$ cat config.mk
export PLATFORM = ihp-sg13g2
export DESIGN_NAME = warp_scheduler
export DESIGN_NICKNAME = d
export VERILOG_FILES = /design/src/rtl/common_pkg.sv /design/src/rtl/warp_scheduler.sv
export SDC_FILE = /design/constraint.sdc
export NUM_CORES = 1
export LEC_CHECK = 0
export ABC_AREA = 1
export ABC_CLOCK_PERIOD_IN_PS = 2550
export BUFFER_PORTS_ARGS = -buffer_cell sg13g2_buf_2
export CORE_AREA = 18 18 81 84
export DETAILED_ROUTE_END_ITERATION = 10
export DIE_AREA = 0 0 99 102
export GPL_ROUTABILITY_DRIVEN = 0
export HOLD_SLACK_MARGIN = 0.02
export PLACE_DENSITY_LB_ADDON = 0.1
export SLEW_MARGIN = 20
export SYNTH_ARGS = -nofsm -noshare
export SYNTH_HDL_FRONTEND = slang
export SYNTH_SLANG_ARGS = --single-unit
$ cat constraint.sdc
create_clock -name clk -period 2.55 [get_ports clk]
set_clock_uncertainty 0.1 [all_clocks]
set_input_delay 0.3825 -clock clk [delete_from_list [all_inputs] [get_ports clk]]
set_output_delay 0.3825 -clock clk [all_outputs]
set_load 0.05 [all_outputs]
$ cat src/rtl/common_pkg.sv
// Types shared across the core's sequencing and decode logic.
package common_pkg;

   typedef enum logic [2:0] {
      WARP_IDLE,
      WARP_FETCH,
      WARP_DECODE,
      WARP_EXECUTE,
      WARP_MEM,
      WARP_WRITEBACK,
      WARP_DONE
   } warp_state_t;

endpackage

$ cat src/rtl/warp_scheduler.sv
// Round-robin warp sequencer that time-multiplexes the shared fetch/decode/execute
// datapath, one instruction per turn, and reports when every launched warp has halted.
module warp_scheduler
   import common_pkg::*;
#(
   parameter int NUM_WARPS = 4,
   localparam int WID_W = $clog2(NUM_WARPS)
) (
   input  logic                 clk,
   input  logic                 reset,
   input  logic                 start,
   input  logic [NUM_WARPS-1:0] warp_mask,
   output logic                 fetch_req,
   input  logic                 fetch_valid,
   input  logic                 Finish,
   input  logic                 DMemEN,
   output logic                 mem_req,
   input  logic                 mem_done,
   output warp_state_t          warp_state,
   output logic [WID_W-1:0]     cur_warp,
   output logic [NUM_WARPS-1:0] warp_done,
   output logic                 done
);

   warp_state_t          next_state;
   logic [WID_W-1:0]     next_warp;
   logic [NUM_WARPS-1:0] next_done;
   logic [NUM_WARPS-1:0] retired;
   logic [WID_W-1:0]     probe;
   logic [WID_W-1:0]     pick_idx;
   logic                 pick_found;
   logic [WID_W-1:0]     first_idx;
   warp_state_t          sel_state;
   logic [WID_W-1:0]     sel_warp;

   assign fetch_req = (warp_state == WARP_FETCH);
   assign mem_req   = (warp_state == WARP_MEM);
   assign done      = (warp_state == WARP_DONE);

   always_ff @(posedge clk or negedge reset) begin
      if (!reset) begin
         warp_state <= WARP_IDLE;
         cur_warp   <= '0;
         warp_done  <= '0;
      end else begin
         warp_state <= next_state;
         cur_warp   <= next_warp;
         warp_done  <= next_done;
      end
   end

   always_comb begin
      next_state = warp_state;
      next_warp  = cur_warp;
      next_done  = warp_done;
      probe      = cur_warp;
      pick_idx   = cur_warp;
      pick_found = 1'b0;
      first_idx  = '0;

      // A Finish retiring the current warp must already be visible to the rotation scan.
      retired = warp_done;
      if (warp_state == WARP_EXECUTE && Finish)
         retired[cur_warp] = 1'b1;

      // Offsets wrap modulo NUM_WARPS, so the final probe lands on cur_warp itself.
      for (int i = 1; i <= NUM_WARPS; i++) begin
         probe = cur_warp + WID_W'(i);
         if (!pick_found && !retired[probe]) begin
            pick_found = 1'b1;
            pick_idx   = probe;
         end
      end

      for (int i = NUM_WARPS - 1; i >= 0; i--) begin
         if (warp_mask[i])
            first_idx = WID_W'(i);
      end

      sel_state = pick_found ? WARP_FETCH : WARP_DONE;
      sel_warp  = pick_found ? pick_idx : cur_warp;

      case (warp_state)
         WARP_IDLE: begin
            if (start) begin
               next_done = ~warp_mask;
               if (warp_mask == '0) begin
                  next_state = WARP_DONE;
               end else begin
                  next_warp  = first_idx;
                  next_state = WARP_FETCH;
               end
            end
         end
         WARP_FETCH: begin
            if (fetch_valid)
               next_state = WARP_DECODE;
         end
         WARP_DECODE: next_state = WARP_EXECUTE;
         WARP_EXECUTE: begin
            if (Finish) begin
               next_done  = retired;
               next_state = sel_state;
               next_warp  = sel_warp;
            end else if (DMemEN) begin
               next_state = WARP_MEM;
            end else begin
               next_state = WARP_WRITEBACK;
            end
         end
         WARP_MEM: begin
            if (mem_done)
               next_state = WARP_WRITEBACK;
         end
         WARP_WRITEBACK: begin
            next_state = sel_state;
            next_warp  = sel_warp;
         end
         WARP_DONE: begin
            if (!start)
               next_state = WARP_IDLE;
         end
         default: next_state = WARP_IDLE;
      endcase
   end

endmodule

**Yosys cells after proc, flatten, opt, wreduce, memory -nomap -nowiden**

Cells that the tools add are included.

- Add/sub/neg operators: 3
- $lt $le $gt $ge: 5
- Equality and inequality tests: 12
- Muxes and demuxes: 40
- Bitwise operators: 2
- Reduce and logical (&&, ||, !) cells: 17

Operators with widths:

| kind | count |
|---|---|
| two-way mux 2 bit | 12 |
| two-way mux 3 bit | 7 |
| one-hot mux 3 bit (7 select lines) | 1 |
| < comparator 2 x 3 -> 1 bit (second input constant) | 4 |
| two-way mux 4 bit | 3 |
| two-way mux 1 bit | 10 |
| == test 3 bit (second input constant) | 3 |
| binary-select mux 1 bit (select 2 bit) | 4 |
| inequality test 2 bit (second input constant) | 4 |
| one-hot mux 4 bit (2 select lines) | 1 |
| AND reduction 4 bit | 2 |
| == test 3 x 2 -> 1 bit (second input constant) | 2 |
| one-hot mux 2 bit (3 select lines) | 1 |
| logical AND 1 bit | 5 |
| logical NOT 1 bit | 5 |
| adder 2 bit (second input constant) | 2 |
| logical NOT 4 bit | 1 |
| inequality test 2 x 1 -> 1 bit (second input constant) | 2 |
| NOT 4 bit | 1 |
| bitwise OR 4 bit | 1 |
| == test 3 x 1 -> 1 bit (second input constant) | 1 |
| logical NOT 3 bit | 1 |
| AND reduction 3 bit | 1 |
| nonzero test 3 bit | 1 |
| 4 further kinds | 4 |

- Bits in registers: 9
- Bits of input ports: 11
- Output and inout bits: 12
- Word-level logic and storage cells: 82

**Depth between registers and ports, before layout**

Gate-level depths: netlist of run 1.

- Depth in word-level cells: 20
- Mapped depth: 15
- Depth with buffers taken out: 14

**Worst setup path before layout of run 1**

No wires, ideal clock.

- Path kind: flip-flop to flip-flop
- From: register warp_state[0]
- To: register warp_state[0]
- Library setup time: 0.129 ns
- Arrival time: 1.440 ns
- Slack: 0.881 ns
- Stages on the path, launching flop included: 7
- Path buffers: 0
- Cells stage by stage: dfrbpq_1 > inv_1 > nor3_1 > a22oi_1 > nand3_1 > nor4_1 > a22oi_1

- Elaborated cells on any way between the ends: 37
- Classes of those cells: eq/ne: 10; mux: 16; reduce/logical: 11

RTL lines:

| item | RTL line | source |
|---|---|---|
| from (decl) | warp_scheduler.sv:19 | `output warp_state_t warp_state,` |
| from (signal assigned) | warp_scheduler.sv:46 | `warp_state <= next_state;` |
| == test 3 x 1 -> 1 bit * | - |  |
| net fetch_req | warp_scheduler.sv:13 | `output logic fetch_req,` |
| inequality test 2 x 1 -> 1 bit (no line) | - |  |
| AND reduction 4 bit (no line) | - |  |

The timed path passes the listed nets; every way through them passes the cells marked *. The select of a mux whose other input is x is not followed.
A chain may end at the register's enable or synchronous reset.

**Worst setup path after layout of run 1**

- From: register cur_warp[0]
- To: register cur_warp[1]

- Cells in the longest elaborated chain, start to end: 20
- Elaborated cells on any way between the ends: 37
- Classes of those cells: add/sub: 3; order compare: 2; mux: 22; bitwise: 1; reduce/logical: 9

Ends and longest elaborated chain:

| item | RTL line | source |
|---|---|---|
| from (decl) | warp_scheduler.sv:20 | `output logic [WID_W-1:0] cur_warp,` |
| from (signal assigned) | warp_scheduler.sv:47 | `cur_warp <= next_warp;` |
| < comparator 2 x 3 -> 1 bit (not written as such) / greater-or-equal comparator 2 x 1 -> 1 bit (equally long branches) | warp_scheduler.sv:64 | `retired[cur_warp] = 1'b1;` |
| logical AND 1 bit (not written as such) | warp_scheduler.sv:64 |  |
| two-way mux 1 bit (not written as such) | warp_scheduler.sv:64 |  |
| demux 1 bit (select 2 bit) | warp_scheduler.sv:64 |  |
| bitwise OR 4 bit (no line) | - |  |
| two-way mux 4 bit | warp_scheduler.sv:63 | `if (warp_state == WARP_EXECUTE && Finish)` |
| binary-select mux 1 bit (select 2 bit) | warp_scheduler.sv:69 | `if (!pick_found && !retired[probe]) begin` |
| two-way mux 1 bit (not written as such) | warp_scheduler.sv:69 |  |
| [4 not listed] | - |  |
| logical AND 1 bit | warp_scheduler.sv:69 |  |
| two-way mux 1 bit | warp_scheduler.sv:69 |  |
| logical NOT 1 bit | warp_scheduler.sv:69 |  |
| logical AND 1 bit | warp_scheduler.sv:69 |  |
| two-way mux 2 bit / two-way mux 1 bit (equally long branches) | warp_scheduler.sv:69 |  |
| two-way mux 2 bit * | warp_scheduler.sv:81 | `sel_warp = pick_found ? pick_idx : cur_warp;` |
| two-way mux 2 bit | warp_scheduler.sv:101 | `if (Finish) begin` |
| one-hot mux 2 bit (3 select lines) * | warp_scheduler.sv:83 | `case (warp_state)` |

Mark *: on every way between the ends. The rest lies on a longest branch, timed or not. The select of a mux whose other input is x is not followed.

==> results of run 1 <==
flip-flops by register name, summed over array words and instances (netlist names):
signal / cells
warp_done: 4
warp_state: 3
cur_warp: 2
worst register-to-register path, stage by stage (launching register included):
cell and delay (ns):
dfrbpq_1 0.23, buf_1 0.20, nor2_1 0.13, nor2_2 0.13
nor2_1 0.07, a21oi_2 0.09, inv_2 0.06, a21oi_1 0.11
nand2_2 0.12, nand2_2 0.06, nor2_2 0.04, nor2b_2 0.05
nand2b_1 0.07, nand2_1 0.05
metal layers:
layer	GRT usage (%)	routed length (um)
Metal2	12.0	1700
Metal3	7.47	1500
Metal4	0	108
Metal5	0	0
through the flow:
step | setup WS (ns) | total power [mW] | hold WS [ns] | instance area [um2] | std cells
after CTS | 0.948 | 1.15 | 0.273 | 1790 | 168
after detailed placement | 0.978 | 1.10 | 0.254 | 1760 | 164
final | 0.942 | 1.15 | 0.270 | 1790 | 168
after global placement | 0.983 | 1.10 | 0.261 | 1760 | 164
after floorplan | 0.881 | 0.948 | 0.357 | 1570 | 140
after global routing | 0.793 | 1.25 | 0.285 | 1790 | 168
placed cells by master, fill, tap and decap left out, types with 4 or more instances in the layout:
master,netlist,routed
nand3_1,25,25
buf_2,0,25
nand2_1,24,24
inv_1,20,21
nor2_1,15,15
o21ai_1,9,9
dfrbpq_1,9,9
nor3_1,7,7
a21oi_1,5,5
nand2_2,4,4
a22oi_1,4,4
buf_1,0,4
power by group through the flow:
stage,clock (mW),sequential [mW],combinational (mW)
after CTS,0.0601,0.343,0.752
after detailed placement,0,0.346,0.749
after floorplan,0,0.448,0.499
after global placement,0,0.345,0.755
after global routing,0.0669,0.350,0.835
final,0.0596,0.341,0.751
worst max-delay path by stage:
| stage | from | endpoint | slack (ns) | cells after the start |
|---|---|---|---|---|
| global route | cur_warp[0]$_DFFE_PN0P_ | cur_warp[0]$_DFFE_PN0P_ | 0.79 | 12 |
| floorplan | warp_state[0]$_DFFE_PN0P_ | warp_state[0]$_DFFE_PN0P_ | 0.88 | 6 |
| finish | cur_warp[0]$_DFFE_PN0P_ | cur_warp[1]$_DFFE_PN0P_ | 0.94 | 13 |
| CTS | cur_warp[0]$_DFFE_PN0P_ | cur_warp[1]$_DFFE_PN0P_ | 0.95 | 13 |
| detailed placement | cur_warp[0]$_DFFE_PN0P_ | cur_warp[1]$_DFFE_PN0P_ | 0.98 | 13 |
| global placement | cur_warp[0]$_DFFE_PN0P_ | cur_warp[0]$_DFFE_PN0P_ | 0.98 | 12 |
final cells by class:
| class | count | share of cell area, % |
|---|---|---|
| multi-input combinational | 106 | 52.2 |
| sequential | 9 | 24.6 |
| timing repair buffer | 26 | 12.8 |
| inverter | 23 | 8.52 |
| clock buffer | 3 | 1.52 |
| clock inverter | 1 | 0.304 |
logic make-up (layout without fill, tap and decap cells):
logic type / after synthesis / after routing
and+or+nand+nor: 86 / 86
AOI/OAI and AO/OA: 20 / 20
buffers and inverters: 25 / 53
DFF: 9 / 9
==> flow_summary.toml, run 1 <==
[clock_network]
h-tree-depth = 1
cts_sinks = 9
cts_tree = "built"
post_cts_resized = 0
clk_latency_ns = 0.16
cts_inserted_buffers = 3
ctsLongestPathBuffers = 2
hold_buffers = 0
clkTransAtPathRegs_ns = 0.07
cts-root-buf = "buf_2"
postCtsSetupBuffers = 0

[worst_setup_path]
cp_top_family = "simple AND/OR/NAND/NOR gates"
regToRegSetupSlack_ns = 0.94
cpPeakStageDelay_ns = 0.23
crit_chain = "buf_1 -> nor2_1 -> nor2_2 -> nor2_1 -> a21oi_2 -> inv_2 -> a21oi_1 -> nand2_2 -> nand2_2 -> nor2_2 -> nor2b_2 -> nand2b_1 -> nand2_1"
rr_endpoint = "cur_warp[1]$_DFFE_PN0P_"
worst_path_max_delay_cell = "dfrbpq_1"
critical_path_class = "register to register"
r2r-start = "cur_warp[0]$_DFFE_PN0P_"
rr_worst_depth = 13
cp.required_ns = 2.51
cp_num_buf_inv = 2
cp_data_arrival_time_ns = 1.57
end_kind = "register"
startpoint_type = "register"
crit_fanout = 6

[synthesis]
synth_common_cells = "nand3_1, nand2_1, inv_1"
yosysUniqueCellTypes = 21
synth_seq_cells = 9
synth_mux_area_share_pct = 0
syn-cell-area_um2 = 1570
yosys_warnings = 1
yosysMostFrequentCell = "nand3_1"
synth_comb_area_leader = "simple AND/OR/NAND/NOR gates"
syn_area_per_cell_um2 = 11.2
synthFlopType = "dfrbpq_1"
synthXorXnorAreaFrac_pct = 0
synthTopCellsByArea = "dfrbpq_1, nand3_1, nand2_1"
synth_top_area_share_pct = 28.0
yosysTopAreaCell = "dfrbpq_1"
synth_simple_gate_area_share_pct = 46.7
synth-compound-area-share_pct = 12.7
syn_nets = 151
synth_seq_area_share_pct = 28.0
netlist_instances = 140

[layout]
n_antenna_cell = 0
utilization_pct = 44.6
register_area_um2 = 441
nFillCells = 260
multi_input_area_um2 = 934
fin_nets = 180
syn_to_final_growth_pct = 13.6
drive_above_1_share_pct = 22.6

[sta]
worstMarginPinSlew_ns = 0.312
max_freq_mhz = 622
rsz0062_at_grt = "false"
drv_fanout = 0
slew-limit-headroom_pct = 87.5
finalSetupViolations = 0
fin_crit_sh_pct = 63.1
layout_min_cycle_time_ns = 1.61
maxSlewViolCount = 0
fin_tns_setup_ns = 0
final_hold_viol_count = 0

[power_and_ir_drop]
p_leak_nw = 145
p_seq_share_pct = 29.6
swShare_pct = 51.2
power-per-cell-area_nw_per_um2 = 643
power.switching_mw = 0.589
p_int_mw = 0.562
combPwrFrac_pct = 65.2
clkPwrFrac_pct = 5.2
irDropWorstVdd_mv = 7.60

[global_route]
grt_pass1_wl_mm = 5.44
grt_pass1_vias = 959
grt.overflow.total = 0
antenna_found_initial = 0
grt_max_degree = 9
gr-usage-all-layers_pct = 4.77

[route]
drt_iter0_drc = 94
drt_wl_total_mm = 3.31
drc = 0
vias = 976
viasPerCell = 5.81
wl_per_cell_um = 19.7
drt-pass1-iter-count = 4
antenna_left = 0

[die]
ios = 23
dieArea_um2 = 10100
core_um2 = 4010
row_count = 17
n_tap_cell = 0
initial_core_util_pct = 39.3
dieWidth_um = 99
fp.dieH_um = 102

[hold_path]
hold_depth = 2
worstHoldPathType = "register to register"
hp-start = "warp_done[3]$_DFFE_PN0P_"
min_to = "warp_done[3]$_DFFE_PN0P_"

[flow_run]
maxCapViolations = 0

[status]
status = "finished, final reports clean"

[placement]
port_buffers = 22
dp_hpwl_mm = 2.77
No activity file was read; power rests on OpenSTA's default activity.
==> run 2, diff against run 1 <==
--- a/config.mk
+++ b/config.mk
@@ -6,7 +6,7 @@
 export NUM_CORES = 1
 export LEC_CHECK = 0
 export ABC_AREA = 1
-export ABC_CLOCK_PERIOD_IN_PS = 2550
+export ABC_CLOCK_PERIOD_IN_PS = 1400
 export BUFFER_PORTS_ARGS = -buffer_cell sg13g2_buf_2
 export CORE_AREA = 18 18 81 84
 export DETAILED_ROUTE_END_ITERATION = 10
==> constraint.sdc (replaced) <==
create_clock -name clk -period 1.4 [get_ports clk]
set_clock_uncertainty 0.1 [all_clocks]
set_input_delay 0.21 -clock clk [delete_from_list [all_inputs] [get_ports clk]]
set_output_delay 0.21 -clock clk [all_outputs]
set_load 0.05 [all_outputs]
==> flow_summary.toml, run 2 (synthesized netlist as in run 1, its figures left out) <==
[global_route]
grt_pass1_vias = 1050
gr-usage-all-layers_pct = 5.10
antenna_found_initial = 0
grt.overflow.total = 0
grt_pass1_wl_mm = 5.90
grt_max_degree = 9

[sta]
slew-limit-headroom_pct = 90.9
layout_min_cycle_time_ns = 1.37
hold_slack_ns = 0.120
final_hold_viol_count = 0
finalSetupViolations = 0
max_freq_mhz = 731
fin_crit_sh_pct = 97.7
rsz0062_at_grt = "true"
drv_fanout = 0
maxSlewViolCount = 0
worstMarginPinSlew_ns = 0.229
setup_ws_ns = 0.0320

[power_and_ir_drop]
irDropWorstVdd_mv = 10.6
p_leak_nw = 129
total_power_mw = 2.35
power-per-cell-area_nw_per_um2 = 1170

[layout]
syn_to_final_growth_pct = 27.7
stdcell_area_um2 = 2010
drive_above_1_share_pct = 31.9
layout_commonest_cell = "buf_2"
largest_register_ffs = 4
fin_nets = 197
final_cell_mix = "buf_2, nand3_1, inv_1"
reg_top3 = "warp_done x4, warp_state x3, cur_warp x2"
top_register = "warp_done"
n_antenna_cell = 0

[die]
initial_core_util_pct = 39.3
fp.dieH_um = 102
dieArea_um2 = 10100
row_count = 17
dieWidth_um = 99
ios = 23
n_tap_cell = 0
core_um2 = 4010

[worst_setup_path]
end_kind = "register"
regToRegSetupSlack_ns = 0.03
crit_chain = "inv_1 -> nor2_1 -> nand3_1 -> nand3_1 -> nand3_1 -> nand2_2 -> nand2_2 -> nand2_2 -> nor2_2 -> nor2b_2 -> nand2b_1 -> nand2_1"
worst_path_max_delay_cell = "dfrbpq_2"
cpPeakStageDelay_ns = 0.24
startpoint_type = "register"
crit_fanout = 7
cp_data_arrival_time_ns = 1.31
critical_path_class = "register to register"
cp.required_ns = 1.34

[route]
drt-pass1-iter-count = 4
drc = 0
viasPerCell = 5.71
drt_iter0_drc = 104
wl_per_cell_um = 19.6
drt_wl_total_mm = 3.62
antenna_left = 0
vias = 1057

[hold_path]
worstHoldPathType = "primary input to asynchronous set/reset pin"

[clock_network]
cts-root-buf = "buf_2"
cts_tree = "built"
h-tree-depth = 1
cts_inserted_buffers = 3
ctsLongestPathBuffers = 2
clkTransAtPathRegs_ns = 0.05
clk_latency_ns = 0.16
cts_sinks = 9

[flow_run]
maxCapViolations = 0

[placement]
place_area_um2 = 1860
port_buffers = 22
dp_hpwl_mm = 2.98
place_ws_ns = 0.0375

[status]
status = "finished, final reports clean"
run 2: stage by stage:
| step | instances | setup TNS [ns] | utilization, % |
|---|---|---|---|
| after CTS | 178 | 0 | 47.3 |
| after floorplan | 140 | 0 | - |
| final | 185 | 0 | 50.1 |
| after global placement | 174 | 0 | 46.5 |
| after detailed placement | 174 | 0 | 46.5 |
| after global routing | 185 | -0.305 | 50.1 |
run 2: worst paths after layout:
kind / cells after the start / end / from
setup reg to reg: 12 / cur_warp[1]$_DFFE_PN0P_ / cur_warp[1]$_DFFE_PN0P_
hold reg to reg: 2 / cur_warp[1]$_DFFE_PN0P_ / cur_warp[1]$_DFFE_PN0P_
min in group clk: 4 / warp_done[3]$_DFFE_PN0P_ / warp_mask[3]
hold / removal: 1 / cur_warp[1]$_DFFE_PN0P_ / reset
setup / recovery: 12 / cur_warp[1]$_DFFE_PN0P_ / cur_warp[1]$_DFFE_PN0P_
max in group asynchronous: 2 / warp_done[0]$_DFFE_PN0P_ / reset
run 2: worst max-delay path, delay by kind of cell, from the launching register on:
kind,cells,cell delay (ns)
flip-flops,1,0.24
buffers and inverters,1,0.07
AND/OR/NAND/NOR,11,0.83
run 2: layout make-up:
type | count | area (um2)
clock inverter | 1 | 5.44
clock buffer | 3 | 27.2
timing repair buffer | 43 | 377
multi-input combinational | 106 | 998
sequential | 9 | 450
fill | 271 | 2000
inverter | 23 | 152
run 2: repair_timing:
action	in CTS	in global routing
setup endpoints to repair	0	9
hold buffers	0	0
setup buffers	0	7
resized for setup	0	11
run 2: where the power goes:
part	total [mW]	switching [mW]	internal [mW]
registers	0.644	0.0914	0.553
clock network	0.0982	0.0535	0.0446
logic	1.61	1.04	0.570
total	2.35	1.18	1.17
run 2: per-layer routing:
layer | up-vias | routed length (um) | track usage, %
Metal5 | - | 0 | 0
Metal4 | 0 | 152 | 0
Metal3 | 31 | 1660 | 8.55
Metal2 | 467 | 1810 | 12.2
Metal1 | 559 | - | -
